**config.mk**
```make
export PLATFORM = ihp-sg13g2
export DESIGN_NAME = wt_loader_flat
export DESIGN_NICKNAME = d
export VERILOG_FILES = /design/src/rtl/wt_if.sv /design/src/rtl/wt_loader.sv /design/src/flat_wrapper.sv
export SDC_FILE = /design/constraint.sdc
export NUM_CORES = 1
export LEC_CHECK = 0
export ABC_AREA = 1
export BUFFER_PORTS_ARGS = -buffer_cell sg13g2_buf_2
export CAP_MARGIN = 5
export CORE_ASPECT_RATIO = 1.4
export CORE_MARGIN = 18
export CORE_UTILIZATION = 49
export DETAILED_ROUTE_END_ITERATION = 16
export GPL_TIMING_DRIVEN = 0
export HOLD_SLACK_MARGIN = 0.12
export PLACE_DENSITY = 0.83
export REMOVE_ABC_BUFFERS = 1
export SLEW_MARGIN = 20
export SYNTH_ARGS = -nofsm -noshare
export SYNTH_HDL_FRONTEND = slang
export SYNTH_SLANG_ARGS = --single-unit
export TNS_END_PERCENT = 10
```
**constraint.sdc**
```tcl
create_clock -name clk -period 1.2 [get_ports clk]
set_clock_uncertainty 0.05 [all_clocks]
set_input_delay 0.12 -clock clk [delete_from_list [all_inputs] [get_ports clk]]
set_output_delay 0.12 -clock clk [all_outputs]
set_load 0.05 [all_outputs]
```
**src/rtl/wt_if.sv**
```systemverilog
// Row-load handshake between the upstream weight source and wt_loader.
// One beat carries a full row of `size` weights; element i feeds column i.
interface wt_if #(
    parameter int size      = 16,
    parameter int bit_width = 8
);
    logic                                wt_valid;
    logic                                wt_ready;
    logic [size-1:0][bit_width-1:0]      wt_data;

    modport master (output wt_valid, output wt_data, input  wt_ready);
    modport slave  (input  wt_valid, input  wt_data, output wt_ready);
endinterface

```
**src/rtl/wt_loader.sv**
```systemverilog
// Weight-load sequencer feeding row 0 of a weight-stationary array.
// Shifts exactly `size` rows down the column chains, then pulses done.
module wt_loader #(
    parameter int size      = 16,
    parameter int bit_width = 8
) (
    input  logic                           clk,
    input  logic                           reset,
    input  logic                           start,
    wt_if.slave                            wt,
    output logic                           control,
    output logic [size-1:0][bit_width-1:0] wt_path_out,
    output logic                           busy,
    output logic                           done
);
    localparam int cnt_w = $clog2(size + 1);

    localparam logic [1:0] st_idle  = 2'd0;
    localparam logic [1:0] st_load  = 2'd1;
    localparam logic [1:0] st_flush = 2'd2;

    logic [1:0]       state;
    logic [cnt_w-1:0] row_cnt;
    logic             accept;
    logic             last_beat;

    assign wt.wt_ready = (state == st_load);
    assign busy        = (state != st_idle);
    assign accept      = wt.wt_valid & wt.wt_ready;
    assign last_beat   = (row_cnt == cnt_w'(size - 1));

    // NOTE: every register below uses <= so all of them see the same pre-edge
    // values of state and row_cnt; blocking writes would chain updates in one edge.
    always_ff @(posedge clk) begin
        if (reset) begin
            state       <= st_idle;
            row_cnt     <= '0;
            control     <= 1'b0;
            wt_path_out <= '0;
            done        <= 1'b0;
        end else begin
            // A cycle without an accept is a bubble: array holds, path holds.
            control <= accept;
            done    <= (state == st_flush);
            if (accept) begin
                wt_path_out <= wt.wt_data;
            end

            case (state)
                st_idle: begin
                    if (start) begin
                        state   <= st_load;
                        row_cnt <= '0;
                    end
                end
                st_load: begin
                    if (accept) begin
                        row_cnt <= row_cnt + 1'b1;
                        if (last_beat) begin
                            state <= st_flush;
                        end
                    end
                end
                st_flush: begin
                    state <= st_idle;
                end
                default: begin
                    state <= st_idle;
                end
            endcase
        end
    end
endmodule

```
**src/flat_wrapper.sv**
```systemverilog
// flat-port wrapper written by rule: the top's interface ports become plain ports
module wt_loader_flat 
#(
    parameter int size      = 16,
    parameter int bit_width = 8
)
  (clk, reset, start, control, wt_path_out, busy, done, wt_wt_valid, wt_wt_data, wt_wt_ready);
  wt_if #(.size(size), .bit_width(bit_width)) wt_i ();
  input  logic clk;
  input  logic reset;
  input  logic start;
  output logic control;
  output logic [size-1:0][bit_width-1:0] wt_path_out;
  output logic busy;
  output logic done;
  input wire logic [$bits(wt_i.wt_valid)-1:0] wt_wt_valid;
  input wire logic [$bits(wt_i.wt_data)-1:0] wt_wt_data;
  output wire logic [$bits(wt_i.wt_ready)-1:0] wt_wt_ready;
  assign wt_i.wt_valid = wt_wt_valid;
  assign wt_i.wt_data = wt_wt_data;
  assign wt_wt_ready = wt_i.wt_ready;
  wt_loader #(.size(size), .bit_width(bit_width)) u_core (.clk(clk), .reset(reset), .start(start), .wt(wt_i), .control(control), .wt_path_out(wt_path_out), .busy(busy), .done(done));
endmodule
```
== After elaboration in Yosys (flattened, before gate mapping) ==
Index checks and enable logic that the tools add are counted.
Word-level totals
  register bits: 137
  bits in latches: 0
  RAM bits: 0
  bits in read-only memories: 0
  output and inout bits: 132
  word-level logic and storage cells: 40
  memories: 0
Cells by class
  add/sub/neg operators: 1
  multipliers: 0
  div/mod/pow operators: 0
  magnitude comparators: 0
  eq/ne operators: 6
  shift operators: 0
  muxes and demuxes: 7
  bitwise gates (word level): 1
  reductions and logical operators: 5
Operators by type and width (number)
  two-way mux 5 bit: 2
  one-hot mux 5 bit (2 select lines): 1
  two-way mux 2 bit: 3
  != test 2 bit, second input constant: 3
  AND reduction 3 bit: 2
  adder 5 x 1 -> 5 bit, second input constant: 1
  == test 5 x 4 -> 1 bit, second input constant: 1
  one-hot mux 2 bit (2 select lines): 1
  nonzero test 2 bit: 2
  == test 2 x 1 -> 1 bit, second input constant: 1
  == test 2 bit, second input constant: 1
  zero test 2 bit: 1
  AND 1 bit: 1

== Logic depth before layout (Yosys ltp) ==
Gate-level depths: netlist of the first run.
  depth after elaboration: 4
  depth in mapped cells: 8
  gate-level depth less buffers: 7

== Worst setup path before layout of the first run ==
OpenSTA, ideal clock, no wires.
  path type: reg2reg
  start point: reg u_core.state[0]
  end point: reg u_core.wt_path_out[0] (netlist bit)
  library setup time: 0.123 ns
  data arrival time: 0.929 ns
  setup slack: 0.098 ns
  cell stages (with the launch flop): 9
  period minus slack after synthesis: 1.102 ns
  path through: dfrbpq_1 > inv_4 > nor2_2 > nand2_2 > buf_4 > buf_16 > buf_8 > o21ai_1 > a21oi_1
On the way
  longest elaborated chain between the ends: 2
RTL lines
  start, declared: line wt_loader.sv:22  | logic [1:0] state;
  start signal, assigned: line wt_loader.sv:36  | state <= st_idle;
  start signal, assigned: line wt_loader.sv:52  | state <= st_load;
  start signal, assigned: line wt_loader.sv:60  | state <= st_flush;
  == test 2 x 1 -> 1 bit: line wt_loader.sv:27  | assign wt.wt_ready = (state == st_load);
  net wt_wt_ready: line flat_wrapper.sv:18  | output wire logic [$bits(wt_i.wt_ready)-1:0] wt_wt_ready;
  AND 1 bit: line wt_loader.sv:29  | assign accept = wt.wt_valid & wt.wt_ready;
  end signal, assigned: line wt_loader.sv:46  | wt_path_out <= wt.wt_data;
  end, declared: line wt_loader.sv:12  | output logic [size-1:0][bit_width-1:0] wt_path_out,
The timed path passes the listed nets, and every way through them passes these cells.
A chain may end at the register's enable or synchronous reset.

== Worst setup path after layout of the first run ==
  start point: reg u_core.state[0]
  end point: reg u_core.wt_path_out[118] (netlist bit)
On the way
  longest elaborated chain between the ends: 2
RTL lines (line)
  == test 2 x 1 -> 1 bit: wt_loader.sv:27
  AND 1 bit: wt_loader.sv:29
Every way passes these cells.

==> run_results.csv, run 1 <==
group,metric,value,unit
power_and_ir_drop,switching_share,20.92,%
yosys,synth.top_cell.area_share,62.46,%
sta,slew_viol_final,0,
yosys,yosys-top-cells-area,"dfrbpq_1, a21oi_1, o21ai_1, inv_1, buf_8",
power_and_ir_drop,p_per_area,764.3,mW/mm²
grt,grt_max_degree,17,
clock_tree,clkTransAtPathRegs,0.03,ns
floorplan,die_area,0.03404,mm²
sta,hold_slack,0.2057,ns
route,first_iter_violations,475,
power_and_ir_drop,power.leakage,0.4184,µW
job,cap_violations,0,
route,dr.pass1.iters,4,
layout,seq_area,0.006715,mm²
power_and_ir_drop,peakVddDrop,24690,µV
clock_tree,htree_levels,5,
layout,fillers,586,
clock_tree,tritoncts,"done",
power_and_ir_drop,seq_power_share,46.7,%
floorplan,fp.dieW,161.2,µm
power_and_ir_drop,power_frac_clock,40.6,%
clock_tree,cts_buffers,49,
sta,finalCritPeriodShare,101.7,%
min_path,whs_endpoint,"u_core.wt_path_out[51]",
status,status,"finished, violations left",
route,avgRoutedWirePerCell,30.60,µm
power_and_ir_drop,switchingPower,2975,µW
min_path,hold_path_depth,6,
critical_path,critPathLaunchType,"flip-flop",
floorplan,tapCellCount,0,
critical_path,endpoint_kind,"flip-flop",
route,routed_via_density,5.714,
critical_path,reg2reg_from,"u_core.state[0]",
yosys,yosysTopAreaCell,"dfrbpq_1",
floorplan,die_h,211.2,µm
layout,synthToLayoutAreaGrowth,73.20,%
yosys,synth.distinct_cells,20,
floorplan,rows,46,
critical_path,r2r_cells,8,
critical_path,crit_fanout,5,
critical_path,crit_arrival,1.40,ns
grt,grt_pass1_vias,6618,
yosys,yosysSeqAreaShare,62.46,%
yosys,ys.warnings.count,1,
floorplan,start_util,49.52,%
sta,setup_viol,7,
layout,finalInstanceArea,0.01861,mm²
critical_path,worstSetupPathType,"flip-flop to flip-flop",
grt,grt_pass1_wl,52050,µm
sta,maxSlewHeadroom,91.48,%
sta,timing.final.ws_setup,-0.01993,ns
yosys,syn_area,0.01074,mm²
floorplan,coreArea,0.02170,mm²
critical_path,rrSetupSlack,-0.02,ns
yosys,postSynthCellCount,610,
route,vias,7057,
clock_tree,cts_buffer_depth,3,
layout,nNetsFinal,1360,
layout,drive_gt1_share,30.12,%
sta,drv_fanout,1,
place,place_area,0.01396,mm²
critical_path,worstPathRequired,1.38,ns
sta,hold_viol_final,0,
sta,worst_pin_slew,0.2136,ns
clock_tree,clock-sinks,137,
sta,fmax,819.7,MHz
route,drc,0,
power_and_ir_drop,pwr-share-comb,12.7,%
place,place_congestion,0.5349,
clock_tree,clk_latency,0.36,ns
min_path,holdCritPathClass,"input port to flip-flop",
grt,grt_overflow,0,
route,antenna_left,0,
min_path,hp-start,"reset",
sta,fin_crit,1.220,ns
grt,grt_antenna_before_repair,0,
clock_tree,cts-root-buf,"buf_8",
status,violations,"fanout limit, setup timing",
layout,post-route-util,85.76,%
layout,diodes,0,
critical_path,timing.rr.end,"u_core.wt_path_out[118]",
power_and_ir_drop,internal-power,11250,µW
yosys,avgSynthCellArea,17.61,µm²
place,hpwl,20840,µm
sta,grt_setup_unrepaired,"true",
route,wl,37790,µm
layout,multi_input_area,0.002689,mm²
place,port_buffers,263,
grt,grt.total_usage,13.90,%
yosys,synth_seq_cells,137,
floorplan,io_pins,264,
==> layout by cell type, fill, tap and decap left out, types with 3 or more instances in the layout <==
cell and count:
a21oi_1 124, a21oi_2 10, buf_1 37, buf_16 30, buf_2 270, buf_4 12
buf_8 42, dfrbpq_1 135, dlygate4sd3_1 133, inv_1 143, nand2_1 9, nand3_1 3
nor2_1 6, nor3_1 4, o21ai_1 131, tiehi 137
==> final cells by class <==
type / count / share of cell area (%)
multi-input combinational: 292 / 14.45
inverter: 136 / 4.017
clock inverter: 9 / 0.2632
sequential: 137 / 36.08
tie: 137 / 5.343
clock buffer: 49 / 8.082
timing repair buffer: 475 / 31.76
==> power by group through the flow <==
| stage | clock [µW] | sequential [µW] | combinational (µW) |
|---|---|---|---|
| finish | 5770 | 6640 | 1810 |
| global route | 5990 | 6650 | 1910 |
| CTS | 5670 | 6620 | 1620 |
| detailed placement | 0 | 6660 | 1260 |
| global placement | 0 | 6650 | 1250 |
| floorplan | 0 | 7090 | 356 |
==> state kept, by name, summed over array words and instances (netlist names) <==
name                count
u_core.state            2
u_core.wt_path_out    128
u_core.control          1
u_core.row_cnt          5
u_core.done             1
==> per-stage QoR <==
| stage | total power (µW) | std cells | setup TNS (ns) | setup WS [ns] |
|---|---|---|---|---|
| after floorplan | 7441 | 702 | -239.76 | -1.793 |
| after global placement | 7908 | 965 | -319.84 | -2.447 |
| after detailed placement | 7924 | 1033 | -15.34 | -0.3201 |
| after CTS | 13900 | 1226 | -0.01423 | -0.007588 |
| after global routing | 14550 | 1235 | -2.161 | -0.08984 |
| final | 14220 | 1235 | -0.08204 | -0.01993 |
==> critical path: stages (launching register included) <==
cell and delay, ns:
dfrbpq_2 0.20, inv_4 0.03, nor2_2 0.07, nand2_2 0.13
buf_8 0.12, buf_1 0.12, buf_1 0.14, o21ai_1 0.14
a21oi_1 0.09
==> cells in the mapped netlist <==
master / number
inv_4: 1
a21oi_2: 1
nand3_1: 3
nand2_1: 10
nor3_1: 5
dfrbpq_1: 137
buf_16: 1
nor2b_1: 1
nor2_1: 6
o21ai_1: 131
a21oi_1: 133
nand2_2: 1
buf_4: 14
buf_1: 12
tiehi: 1
inv_2: 1
inv_1: 134
buf_2: 6
nor2_2: 1
buf_8: 11
==> worst max-delay path by stage <==
stage | start | to | slack (ns)
floorplan | u_core.state[0] | u_core.wt_path_out[0] | -1.79
global placement | u_core.state[0] | u_core.wt_path_out[59] | -2.45
detailed placement | u_core.state[0] | u_core.wt_path_out[87] | -0.32
CTS | u_core.state[0] | u_core.row_cnt[3] | -0.008
global route | u_core.state[0] | u_core.wt_path_out[23] | -0.09
finish | u_core.state[0] | u_core.wt_path_out[118] | -0.02
==> metal layers <==
| metal | vias up | wire length, µm | share of wire (%) | track usage, % |
|---|---|---|---|---|
| Metal3 | 484 | 12890 | 34 | 16.30 |
| Metal1 | 3200 | - | - | - |
| Metal2 | 3371 | 20300 | 54 | 39.08 |
| Metal5 | - | 0 | 0 | 0 |
| Metal4 | 2 | 4593 | 12 | 3.358 |
==> repair_timing <==
item	CTS	global route
pin swaps	6	13
setup endpoints to repair	118	106
endpoints found under the hold margin	137	6
hold buffers	132	1
resized for setup	68	55
setup buffers	3	9
==> cell families (layout without fill, tap and decap cells) <==
kind of cell | count (synthesis) | in the layout | synth area share (%)
and+or+nand+nor | 27 | 27 | 2.043
AOI/OAI and AO/OA | 265 | 265 | 22.42
buffers and inverters | 180 | 669 | 13.00
DFF | 137 | 137 | 62.46
other | 1 | 137 | 0.06754
Power figures use the tool's default switching activity.
==> run 2: changes to the inputs <==
--- a/config.mk
+++ b/config.mk
@@ -10,11 +10,12 @@
 export CAP_MARGIN = 5
 export CORE_ASPECT_RATIO = 1.4
 export CORE_MARGIN = 18
-export CORE_UTILIZATION = 49
+export CORE_UTILIZATION = 50
+export CTS_BUF_LIST = sg13g2_buf_8
 export DETAILED_ROUTE_END_ITERATION = 16
 export GPL_TIMING_DRIVEN = 0
 export HOLD_SLACK_MARGIN = 0.12
-export PLACE_DENSITY = 0.83
+export PLACE_DENSITY = 0.85
 export REMOVE_ABC_BUFFERS = 1
 export SLEW_MARGIN = 20
 export SYNTH_ARGS = -nofsm -noshare
==> constraint.sdc (replaced) <==
create_clock -name clk -period 1.2 [get_ports clk]
set_clock_uncertainty 0.05 [all_clocks]
set_input_delay 0.12 -clock clk [delete_from_list [all_inputs] [get_ports clk]]
set_output_delay 0.12 -clock clk [all_outputs]
set_load 0.1 [all_outputs]
==> run 2 against run 1 <==
The run still ends with fanout limit, setup timing unresolved. Clock power is 20% lower. Power decreased by 5.0%. Flip-flop and latch count unchanged. Wire length down 0.18%. Critical path depth up 3. Via count grew 0.50%. Fmax is 0.73% higher. Critical path type unchanged.
==> run_results.csv, run 2 (synthesis results as in run 1) <==
group,metric,value,unit
grt,grt.total_usage,14.26,%
sta,setup_tns,-0.01114,ns
critical_path,cp-startpoint,"u_core.state[0]",
sta,fin_crit,1.211,ns
floorplan,fp.dieW,159.9,µm
sta,drv_fanout,1,
grt,grt_pass1_wl,52880,µm
route,wl,37730,µm
floorplan,die_h,209.5,µm
power_and_ir_drop,pwr-share-comb,16.8,%
clock_tree,tritoncts,"done",
place,place_area,0.01396,mm²
layout,final_common_cell,"buf_2",
grt,grt_pass1_vias,6625,
critical_path,worstSetupPathType,"flip-flop to flip-flop",
place,port_buffers,263,
floorplan,start_util,51.21,%
power_and_ir_drop,seq_power_share,49.1,%
layout,mostFrequentLayoutCells,"buf_2, inv_1, tiehi",
sta,grt_setup_unrepaired,"true",
sta,slew_viol_final,0,
floorplan,tapCellCount,0,
sta,hold_viol_final,0,
layout,synthToLayoutAreaGrowth,68.54,%
power_and_ir_drop,power.leakage,0.4005,µW
critical_path,critPathLaunchType,"flip-flop",
min_path,hp-start,"u_core.wt_path_out[27]",
job,cap_violations,0,
sta,maxSlewHeadroom,90.20,%
floorplan,coreArea,0.02098,mm²
route,first_iter_violations,689,
clock_tree,cts_buffer_depth,3,
critical_path,endpoint_kind,"flip-flop",
power_and_ir_drop,power_frac_clock,34.1,%
floorplan,rows,45,
power_and_ir_drop,peakVddDrop,20300,µV
clock_tree,clkTransAtPathRegs,0.02,ns
route,avgRoutedWirePerCell,30.65,µm
sta,finalCritPeriodShare,100.9,%
place,place_congestion,0.5590,
power_and_ir_drop,switching_share,23.99,%
floorplan,die_area,0.03349,mm²
status,status,"finished, violations left",
min_path,holdCritPathClass,"flip-flop to flip-flop",
critical_path,crit_arrival,1.33,ns
route,drc,0,
power_and_ir_drop,internal-power,10270,µW
place,hpwl,20880,µm
clock_tree,htree_levels,5,
route,wl_metal3,12540,µm
route,antenna_left,0,
layout,diodes,0,
route,wl_metal2,20890,µm
sta,worst_pin_slew,0.2457,ns
critical_path,reg2reg_from,"u_core.state[0]",
clock_tree,clk_latency,0.30,ns
power_and_ir_drop,p_per_area,746.1,mW/mm²
layout,reg.largest.list,"u_core.wt_path_out x128, u_core.row_cnt x5, u_core.state x2",
route,vias,7092,
clock_tree,cts_buffers,49,
layout,finalInstanceArea,0.01811,mm²
layout,post-route-util,86.30,%
clock_tree,cts-root-buf,"buf_8",
grt,grt_antenna_before_repair,0,
layout,largest-register,"u_core.wt_path_out",
sta,setup_viol,1,
route,routed_via_density,5.761,
critical_path,slowest_stage,"dfrbpq_2",
sta,timing.final.ws_setup,-0.01114,ns
power_and_ir_drop,switchingPower,3241,µW
critical_path,crit_fanout,8,
floorplan,io_pins,264,
layout,nNetsFinal,1356,
grt,grt_overflow,0,
layout,drive_gt1_share,29.89,%
critical_path,worstPathRequired,1.32,ns
critical_path,crit_path_max_incr_delay,0.20,ns
clock_tree,clock-sinks,137,
grt,grt_max_degree,17,
critical_path,crit_chain,"inv_4, nor2_2, nand2_2, buf_2, buf_8, buf_16, buf_16, buf_16, buf_16, o21ai_1, a21oi_1",
sta,fmax,825.7,MHz
layout,largest_reg_flops,128,
critical_path,cpMostUsedCell,"buf_16",
route,dr_wl_metal4,4212,µm
status,violations,"fanout limit, setup timing",
route,dr.pass1.iters,5,
## run 2: critical path, delay by kind of cell, from the launching register on
kind	cells	cell delay, ns
buffers and inverters	7	0.50
AOI/OAI and AO/OA	2	0.20
and+or+nand+nor	2	0.14
DFF	1	0.20
## run 2: final timing paths
| path | slack, ns | cells after the start | to |
|---|---|---|---|
| worst max-delay path | -0.01 | 11 | u_core.wt_path_out[120] |
| worst min-delay path | 0.24 | 2 | u_core.wt_path_out[27] |
| worst max register to register | -0.01 | 11 | u_core.wt_path_out[120] |
| worst min register to register | 0.24 | 2 | u_core.wt_path_out[27] |
## run 2: through the flow
step / setup slack, ns / cells / hold WS, ns / power [µW]
finish: -0.01114 / 1231 / 0.2365 / 13510
global placement: -2.397 / 965 / 0.2248 / 8382
floorplan: -2.046 / 702 / 0.1227 / 7925
CTS: -0.01651 / 1226 / 0.2346 / 13190
global route: -0.05475 / 1231 / 0.2550 / 13820
detailed placement: -0.3770 / 1033 / 0.2277 / 8404
## run 2: metal layers
layer   vias to the layer above  part of all wire, %  track usage [%]
Metal3                      496                   33            16.65
Metal4                       16                   11            2.399
Metal1                     3192                    -                -
Metal5                        -                 0.22                0
Metal2                     3388                   55            41.31
## run 2: what timing repair did
action / 4_1_cts / 5_1_grt
endpoints found under the setup margin: 126 / 105
endpoints found under the hold margin: 136 / 0
pin swaps: 4 / 14
gates resized for setup: 55 / 57
gates cloned: 0 / 0
hold buffers: 131 / 0
setup buffers: 5 / 6
## run 2: power by group through the flow
| stage | logic (µW) | clock network, µW | registers, µW |
|---|---|---|---|
| global placement | 1730 | 0 | 6650 |
| detailed placement | 1740 | 0 | 6660 |
| CTS | 2070 | 4500 | 6620 |
| floorplan | 371 | 0 | 7550 |
| finish | 2260 | 4610 | 6640 |
| global route | 2360 | 4800 | 6650 |
## run 2: area by class of cell
type                       instances  area, µm²
fill                             548       2874
inverter                         136      747.5
clock buffer                      49       1156
multi-input combinational        292       2651
timing repair buffer             471       5797
clock inverter                     9      48.99
sequential                       137       6715
tie                              137      994.3
